`config.mk`:
```
export PLATFORM = asap7
export DESIGN_NAME = step_plot
export DESIGN_NICKNAME = d
export VERILOG_FILES = /design/src/rtl/step_plot.sv
export SDC_FILE = /design/constraint.sdc
export NUM_CORES = 1
export LEC_CHECK = 0
export BUFFER_PORTS_ARGS = -buffer_cell BUFx4_ASAP7_75t_R
export CORE_MARGIN = 1
export CORE_UTILIZATION = 39
export CORNER = BC
export CTS_CLUSTER_SIZE = 16
export DETAILED_ROUTE_END_ITERATION = 6
export GPL_TIMING_DRIVEN = 0
export SETUP_SLACK_MARGIN = 2.0
export SLEW_MARGIN = 20
export SYNTH_ARGS = -nofsm -noshare
export SYNTH_HDL_FRONTEND = slang
export SYNTH_SLANG_ARGS = --single-unit
```
`constraint.sdc`:
```
# times in ps, capacitances in fF
create_clock -name m_clock -period 250 [get_ports m_clock]
set_clock_uncertainty 20 [all_clocks]
set_input_delay 37.5 -clock m_clock [delete_from_list [all_inputs] [get_ports m_clock]]
set_output_delay 37.5 -clock m_clock [all_outputs]
set_load 0.5 [all_outputs]
```
`src/rtl/step_plot.sv`:
```
// Step-path walker: emits moto, moto+/-1, ... for sa+1 beats on a valid/ready stream.
// Define STEP_PLOT_CLIP_EN to saturate at 0/1023 and raise a sticky clip flag instead of wrapping.
module step_plot (
  input  logic       m_clock,
  input  logic       p_reset,
  input  logic       in_do,
  input  logic [9:0] moto,
  input  logic [9:0] sa,
  input  logic       neg,
  input  logic       out_ready,
  output logic       out_valid,
  output logic [9:0] pos,
  output logic       last,
  output logic       busy,
  output logic       clip
);

  typedef enum logic {IDLE, RUN} state_t;

  state_t     state;
  state_t     state_next;
  logic [1:0] rst_sync;
  logic [9:0] pos_q;
  logic [9:0] pos_step;
  logic [9:0] remaining;
  logic       dir;
  logic       accept;
  logic       xfer;
  logic       step_en;

  // Reset asserts asynchronously everywhere; starts are held off until release has crossed into m_clock.
  always_ff @(posedge m_clock or negedge p_reset) begin
    if (!p_reset) rst_sync <= '0;
    else          rst_sync <= {rst_sync[0], 1'b1};
  end

  assign accept  = (state == IDLE) && in_do && rst_sync[1];
  assign xfer    = (state == RUN) && out_ready;
  assign step_en = xfer && (remaining != '0);

  always_ff @(posedge m_clock or negedge p_reset) begin
    if (!p_reset) state <= IDLE;
    else          state <= state_next;
  end

  always_comb begin
    state_next = state;
    case (state)
      IDLE: if (accept) state_next = RUN;
      RUN:  if (xfer && (remaining == '0)) state_next = IDLE;
      default: state_next = IDLE;
    endcase
  end

  always_comb begin
    out_valid = (state == RUN);
    busy      = (state == RUN);
    last      = (state == RUN) && (remaining == '0);
  end

`ifdef STEP_PLOT_CLIP_EN
  logic sat;
  logic clip_q;

  always_comb begin
    pos_step = pos_q;
    sat      = 1'b0;
    if (dir) begin
      if (pos_q == '0) sat = 1'b1;
      else             pos_step = pos_q - 10'd1;
    end else begin
      if (pos_q == '1) sat = 1'b1;
      else             pos_step = pos_q + 10'd1;
    end
  end

  always_ff @(posedge m_clock or negedge p_reset) begin
    if (!p_reset)              clip_q <= 1'b0;
    else if (accept)           clip_q <= 1'b0;
    else if (step_en && sat)   clip_q <= 1'b1;
  end

  assign clip = clip_q;
`else
  always_comb begin
    pos_step = dir ? (pos_q - 10'd1) : (pos_q + 10'd1);
  end

  assign clip = 1'b0;
`endif

  always_ff @(posedge m_clock or negedge p_reset) begin
    if (!p_reset) begin
      pos_q     <= '0;
      remaining <= '0;
      dir       <= 1'b0;
    end else if (accept) begin
      pos_q     <= moto;
      remaining <= sa;
      dir       <= neg;
    end else if (step_en) begin
      pos_q     <= pos_step;
      remaining <= remaining - 10'd1;
    end
  end

  assign pos = pos_q;

endmodule

```
Word-level counts from Yosys, hierarchy flattened
Index checks and enable logic that the tools add are counted.
Widths: inputs -> output; s select.
{"block": "totals", "inputBits": 25, "regBits": 24, "wordCells": 26}
{"block": "classes", "n_mux": 8, "reduce_logical": 9, "n_bitwise": 1, "addsub": 3}
{"op": "$mux 10", "count": 5}
{"op": "$sub 10x1->10 const B", "count": 2}
{"op": "$add 10x1->10 const B", "count": 1}
{"op": "$logic_not 10->1", "count": 1}
{"op": "$reduce_bool 10->1", "count": 1}
{"op": "$logic_and 1x1->1", "count": 6}
{"op": "$mux 1", "count": 2}
{"op": "$pmux 1 s2", "count": 1}
{"op": "$reduce_bool 2->1", "count": 1}
{"op": "$not 1->1", "count": 1}

Depth between registers and ports, before layout
Gate-level depths: netlist (run 1).
{"block": "depth", "ltp_word": 5, "ltp_mapped": 8, "depth_no_buf": 7}

Worst setup path after synthesis (run 1)
No wires, ideal clock.
{"block": "synth_timing", "path_kind": "reg2reg", "startpoint": "register dir", "endpoint": "register pos_q[8], in the netlist pos[8]", "stages_incl_launch_ff": 9, "t_arrival_ps": 218.4, "setup_time_ps": 14.7, "n_path_buf": 1, "setup_slack_ps": -3.1, "cell_sequence": "DFFASRHQNx1 > BUFx2 > INVx1 > FAx1 > OR2x2 > OR4x1 > AO21x1 > XNOR2x2 > AO21x1"}
{"block": "synth_between", "elab_chain_cells": 3}
{"element": "from (decl)", "line_no": "26", "source": "logic dir;"}
{"element": "from (signal assigned)", "line_no": "100", "source": "dir <= neg;"}
{"element": "$mux 10", "line_no": "86", "source": "pos_step = dir ? (pos_q - 10'd1) : (pos_q + 10'd1);"}
{"element": "$mux 10", "line_no": "101", "source": "end else if (step_en) begin"}
{"element": "$mux 10", "line_no": "97", "source": "end else if (accept) begin"}
{"element": "to (signal assigned)", "line_no": "98", "source": "pos_q <= moto;"}
{"element": "to (signal assigned)", "line_no": "102", "source": "pos_q <= pos_step;"}
{"element": "to (decl)", "line_no": "23", "source": "logic [9:0] pos_q;"}
No other way between the ends. The select of a mux whose other input is x is not followed.
A chain may end at the register's enable or synchronous reset.

Final worst setup path (run 1)
Same ends and word-level chain as after synthesis.

==> results of run 1 <==
==> final timing paths <==
| check | from | to | slack, ps | depth (start not counted) |
|---|---|---|---|---|
| setup reg to reg | dir | pos[8] | 10 | 8 |
| hold reg to reg | rst_sync[0] | rst_sync[1] | 12 | 1 |
| setup / recovery | dir | pos[8] | 10 | 8 |
| max in group asynchronous | p_reset | pos[6] | 174 | 3 |
| min in group asynchronous | p_reset | remaining[6] | 9 | 3 |
| hold / removal | out_ready | busy | 4 | 3 |
==> kinds of logic (layout without fill, tap and decap cells) <==
family,count (synthesis),count (layout),share of synthesized area
compound gates,37,37,0.169
fa+ha+maj,1,1,0.00847
simple gates,64,64,0.267
other cells,2,26,0.00363
xor+xnor,16,16,0.109
buf+inv,26,76,0.0653
flops,24,24,0.377
==> area by class of cell <==
cell class                 instances  share of cell area
tap                               56              0.0516
tie                               26              0.0360
multi-input combinational        118               0.422
clock inverter                     1             0.00231
timing repair buffer              46               0.142
inverter                          16              0.0235
clock buffer                       3             0.00692
buffer                            10              0.0281
sequential                        24               0.288
==> power groups by stage <==
stage                     registers, mW  clock network [mW]  logic, mW
after global placement            0.294                   0      0.370
after global routing              0.293              0.0711      0.401
after floorplan                   0.284                   0      0.294
after detailed placement          0.294                   0      0.369
after CTS                         0.290              0.0679      0.378
final                             0.287              0.0678      0.384
==> registers in the layout, summed over array words and instances, names as in the netlist <==
name	flops
busy	1
remaining	10
pos	10
rst_sync	2
dir	1
==> metrics by stage <==
stage / instance area (µm²) / util / instances / TNS (ps)
after floorplan: 25.2 / - / 194 / 0
after global placement: 30.6 / 0.517 / 287 / -2.65
after detailed placement: 30.6 / 0.517 / 287 / -0.270
after CTS: 31.4 / 0.531 / 298 / 0
after global routing: 31.6 / 0.534 / 300 / 0
final: 31.6 / 0.534 / 300 / 0
==> worst max-delay path: stages, from the launching register on <==
cell and delay [ps]:
DFFASRHQNx1 44, BUFx3 21, INVx3 14, FAx1 29
NAND2x1 15, OR5x1 34, AO21x1 16, XNOR2x2 20
AO21x1 13
==> layer usage <==
layer | vias to the layer above | GRT usage
M5 | 0 | 0.0234
M6 | 0 | 0
M7 | - | 0
M4 | 27 | 0.0179
M1 | 700 | -
M2 | 993 | 0.142
M3 | 93 | 0.107
==> repair_timing <==
item | in CTS | in global routing
endpoints found under the hold margin | 26 | 1
pin swaps | 1 | 2
cloned | 0 | 0
setup buffers | 3 | 1
endpoints found under the setup margin | 6 | 2
resized for setup | 1 | 2
hold buffers | 4 | 1
==> cells in the mapped netlist <==
cell and n:
OR4x1 8, AND4x1 2, NAND2x1 6, BUFx2 8, AO211x2 1, XNOR2x1 4, AO31x2 2, OA211x2 2
OA21x2 1, OAI21x1 2, BUFx6f 2, AOI211x1 2, TIELOx1 1, AND4x2 1, FAx1 1, INVx1 16
OR3x1 5, NOR2x1 1, AND5x2 1, OR5x1 1, AOI22x1 1, XOR2x2 1, OR2x2 3, AND2x4 2
TIEHIx1 1, AND5x1 6, XNOR2x2 11, AND3x1 6, NAND3x1 2, AO21x2 2, AND2x2 20, DFFASRHQNx1 24
AO21x1 24
==> metrics.txt, run 1 <==
outcome finished, final reports clean; Comb power frac 0.520; maximum clock rate 4170 MHz; DR vias/cell 6.04; worst rel slew slack 0.734; clock share of power 0.092; FP Rows 28; CTS tree built; via count 1813; clock transition at the registers of the reported paths 33 ps; H-tree levels 1; footprint of the multi-input gates 13.3 µm²; post-synth top area share 0.377; Core Region 59.2 µm²; TritonRoute pass-1 iters 3; Top Layer Used M5; Worst Hold Class in -> reg; Yosys reg bits 24; Least-Margin Pin Slew 85.0 ps; Initial Utilization 0.407; CTS buffer count 3; Critical Path Fanout Max 10; first-pass GRT wire length 743 µm; Worst IR Drop VDD 0.00385 V; Lkg Pwr 18.1 nW; wire per inst 1.54 µm; Area contributors post-synth DFFASRHQNx1 (38%), AO21x1 (8.7%), XNOR2x2 (7.3%); drt drc 0; Avg Cell Area, Syn 0.142 µm²; sequential fraction of the synthesis area 0.377; Die H 9.86 µm; routed length on M2 194 µm; # port buffers 37; gr usage total 0.0591; GPL Wtd Cong 0.541; WP data required 257 ps; PnR Total Power 0.739 mW; register area 9.10 µm²; P_int 0.474 mW; fraction of final layout cells sized beyond drive strength 1 0.447; most common cell after layout, fill and taps aside BUFx4; ant diodes 0; Post-Synthesis Cells 170; Max Root-Sink Buffers 2; Nets 271; CP Launch Type flip-flop; DP HPWL 352 µm; Worst EP arrival 247 ps; Detail Route Antenna Nets 0; share of power burned in registers 0.388; vias in the first global route 1673; # IOs 39; period utilization 0.958; max_cap viols 0; pwr/cell area 23400 nW/µm²; final WL 461 µm; setup slack at placement -0.216 ps; Syn Std Cell Area 24.1 µm²; worst-skew pair later-pin latency 38 ps; WL M3 206 µm; worst setup margin 10.5 ps; critical path endpoint category flip-flop; Die X 9.86 µm; Iter 0 DRT Violations 51; Root Buffer BUFx2; WS Path Type reg -> reg; post-synthesis cell type count 33; largest net degree at the start of global routing 25; M4 wire length 35 µm; final setup fails 0; minimum clock period 240 ps; RSZ-0062 raised after global routing no; CTS Sinks 24; Switching Share 0.359; count of final hold-check violations 0; Max Slew Vio Count 0; largest area contributor in the netlist DFFASRHQNx1; gr ovfl total 0; commonest non-fill, non-tap cells in the layout BUFx4 (37), TIEHIx1 (25), AO21x1 (24), DFFASRHQNx1 (24), AND2x2 (20); Sw Pwr 0.265 mW; area of the die 97.2 µm²; Area Growth Syn to Fin 31.2%; Hold Worst Slack 3.88 ps; Fillers 349; Ys Warns 1
Note: power is estimated with default switching activity, not from simulation.
==> inputs of run 2 (changes only) <==
- PLACE_DENSITY_LB_ADDON: default -> 0.12
==> run 2 against run 1 <==
Against the previous run: setup slack lost 1.2 ps; count of clock-buffer cells in the layout stayed put; utilization is 0.17 points lower; critical endpoint unchanged; design area decreased by 0.32%; largest power group unchanged; sequential share of layout area is 0.093 points higher; total power is 0.85% lower; via count down 1.8%.
==> metrics.txt, run 2 (same netlist as run 1, synthesis figures left out) <==
worst setup margin 9.29 ps; Max Slew Vio Count 0; P_int 0.470 mW; Iter 0 DRT Violations 35; ant diodes 0; Worst Hold Class in -> reg; Detail Route Antenna Nets 0; reg2reg setup slack 9 ps; Switching Share 0.359; CTS tree built; area of the die 97.2 µm²; drt drc 0; FF-to-FF Start pos[1]; worst-skew pair later-pin latency 38 ps; DR vias/cell 5.98; outcome finished, final reports clean; M4 wire length 39 µm; wire per inst 1.55 µm; period utilization 0.963; max_cap viols 0; most common cell after layout, fill and taps aside BUFx4; fraction of final layout cells sized beyond drive strength 1 0.442; Die X 9.86 µm; Root Buffer BUFx2; Worst IR Drop VDD 0.00482 V; CP endpoint pos[8]; CP dominant cell by count AO21x1; critical path endpoint category flip-flop; count of final hold-check violations 0; clock transition at the registers of the reported paths 34 ps; Initial Utilization 0.407; pwr/cell area 23300 nW/µm²; Core Region 59.2 µm²; first-pass GRT wire length 758 µm; routed length on M2 199 µm; Hold Worst Slack 2.50 ps; CTS buffer count 3; Worst EP arrival 247 ps; # IOs 39; gr ovfl total 0; Area Growth Syn to Fin 30.8%; Comb power frac 0.517; commonest non-fill, non-tap cells in the layout BUFx4 (37), TIEHIx1 (25), AO21x1 (24), DFFASRHQNx1 (24), AND2x2 (20); Least-Margin Pin Slew 82.6 ps; WS Path Type reg -> reg; Crit-path slowest cell DFFASRHQNx1; maximum clock rate 4150 MHz; vias in the first global route 1686; Sw Pwr 0.263 mW; CP Launch Type flip-flop; minimum clock period 241 ps; setup slack at placement -2.02 ps; FP Rows 28; final WL 463 µm; GPL Wtd Cong 0.538; H-tree levels 1; share of power burned in registers 0.396; DP HPWL 359 µm; via count 1781; gr usage total 0.0602; final setup fails 0; worst stage delay on the critical path 56 ps; # port buffers 37; Nets 269; Lkg Pwr 18.1 nW; Worst R2R End pos[8]; cells on worst reg2reg path 7; CP Cell Sequence INVx1, FAx1, OR2x2, OR4x1, AO21x1, XNOR2x2, AO21x1; TritonRoute pass-1 iters 3; clock share of power 0.087; Die H 9.86 µm; final core occ 0.533; worst rel slew slack 0.742; RSZ-0062 raised after global routing no; WP data required 257 ps; Max Root-Sink Buffers 2; Critical Path Fanout Max 5; start point of the critical path pos[1]; CTS Sinks 24; WL M3 199 µm; largest net degree at the start of global routing 25
run 2: worst min-delay path by stage:
stage | from | depth (start not counted) | endpoint | slack (ps)
after floorplan | p_reset | 0 | busy | 0.6
after CTS | moto[3] | 2 | pos[3] | 2
after detailed placement | rst_sync[0] | 1 | rst_sync[1] | 12
after global placement | rst_sync[0] | 1 | rst_sync[1] | 12
after global routing | moto[3] | 2 | pos[3] | 0.6
final | moto[9] | 3 | pos[9] | 2
run 2: area by class of cell:
cell class	instances	area, µm²
Sequential cell	24	9.10
Clock buffer	3	0.219
Inverter	16	0.744
Tie cell	26	1.14
Tap cell	56	1.63
Multi-Input combinational cell	118	13.3
Fill cell	356	27.7
Clock inverter	1	0.0729
Timing Repair Buffer	44	4.39
Buffer	10	0.889
run 2: metrics by stage:
stage               cell area, µm²  power, mW  setup TNS, ps  std cells
floorplan                     25.2      0.578              0        194
global placement              30.6      0.663          -5.51        287
detailed placement            30.6      0.665          -3.84        287
CTS                           31.5      0.735              0        298
global route                  31.5      0.759              0        298
finish                        31.5      0.733              0        298
run 2: worst max-delay path: cells and delay by family, from the launching register on:
kind	cells	cell delay [ps]
DFF	1	56
and+or+nand+nor	2	53
adders and majority gates	1	29
AOI/OAI and AO/OA	2	29
buffers and inverters	1	24
xor gates and xnor gates	1	20
run 2: per-layer routing:
| metal | GRT usage | part of all wire | vias to the layer above |
|---|---|---|---|
| M7 | 0 | 0 | - |
| M6 | 0 | 0 | 0 |
| M2 | 0.145 | 0.43 | 967 |
| M1 | - | - | 695 |
| M3 | 0.109 | 0.43 | 93 |
| M5 | 0.0217 | 0.052 | 0 |
| M4 | 0.0204 | 0.084 | 26 |
run 2: power by group through the flow:
stage / Clock (mW) / Combinational, mW / Sequential, mW
global route: 0.0693 / 0.395 / 0.295
detailed placement: 0 / 0.370 / 0.294
global placement: 0 / 0.369 / 0.294
CTS: 0.0660 / 0.379 / 0.290
floorplan: 0 / 0.294 / 0.284
finish: 0.0639 / 0.379 / 0.291
run 2: repair_timing:
item | CTS | global route
gates resized for setup | 1 | 2
hold endpoints to repair | 26 | 0
hold buffers | 4 | 0
pin swaps | 1 | 1
endpoints found under the setup margin | 6 | 2
setup buffers | 3 | 0
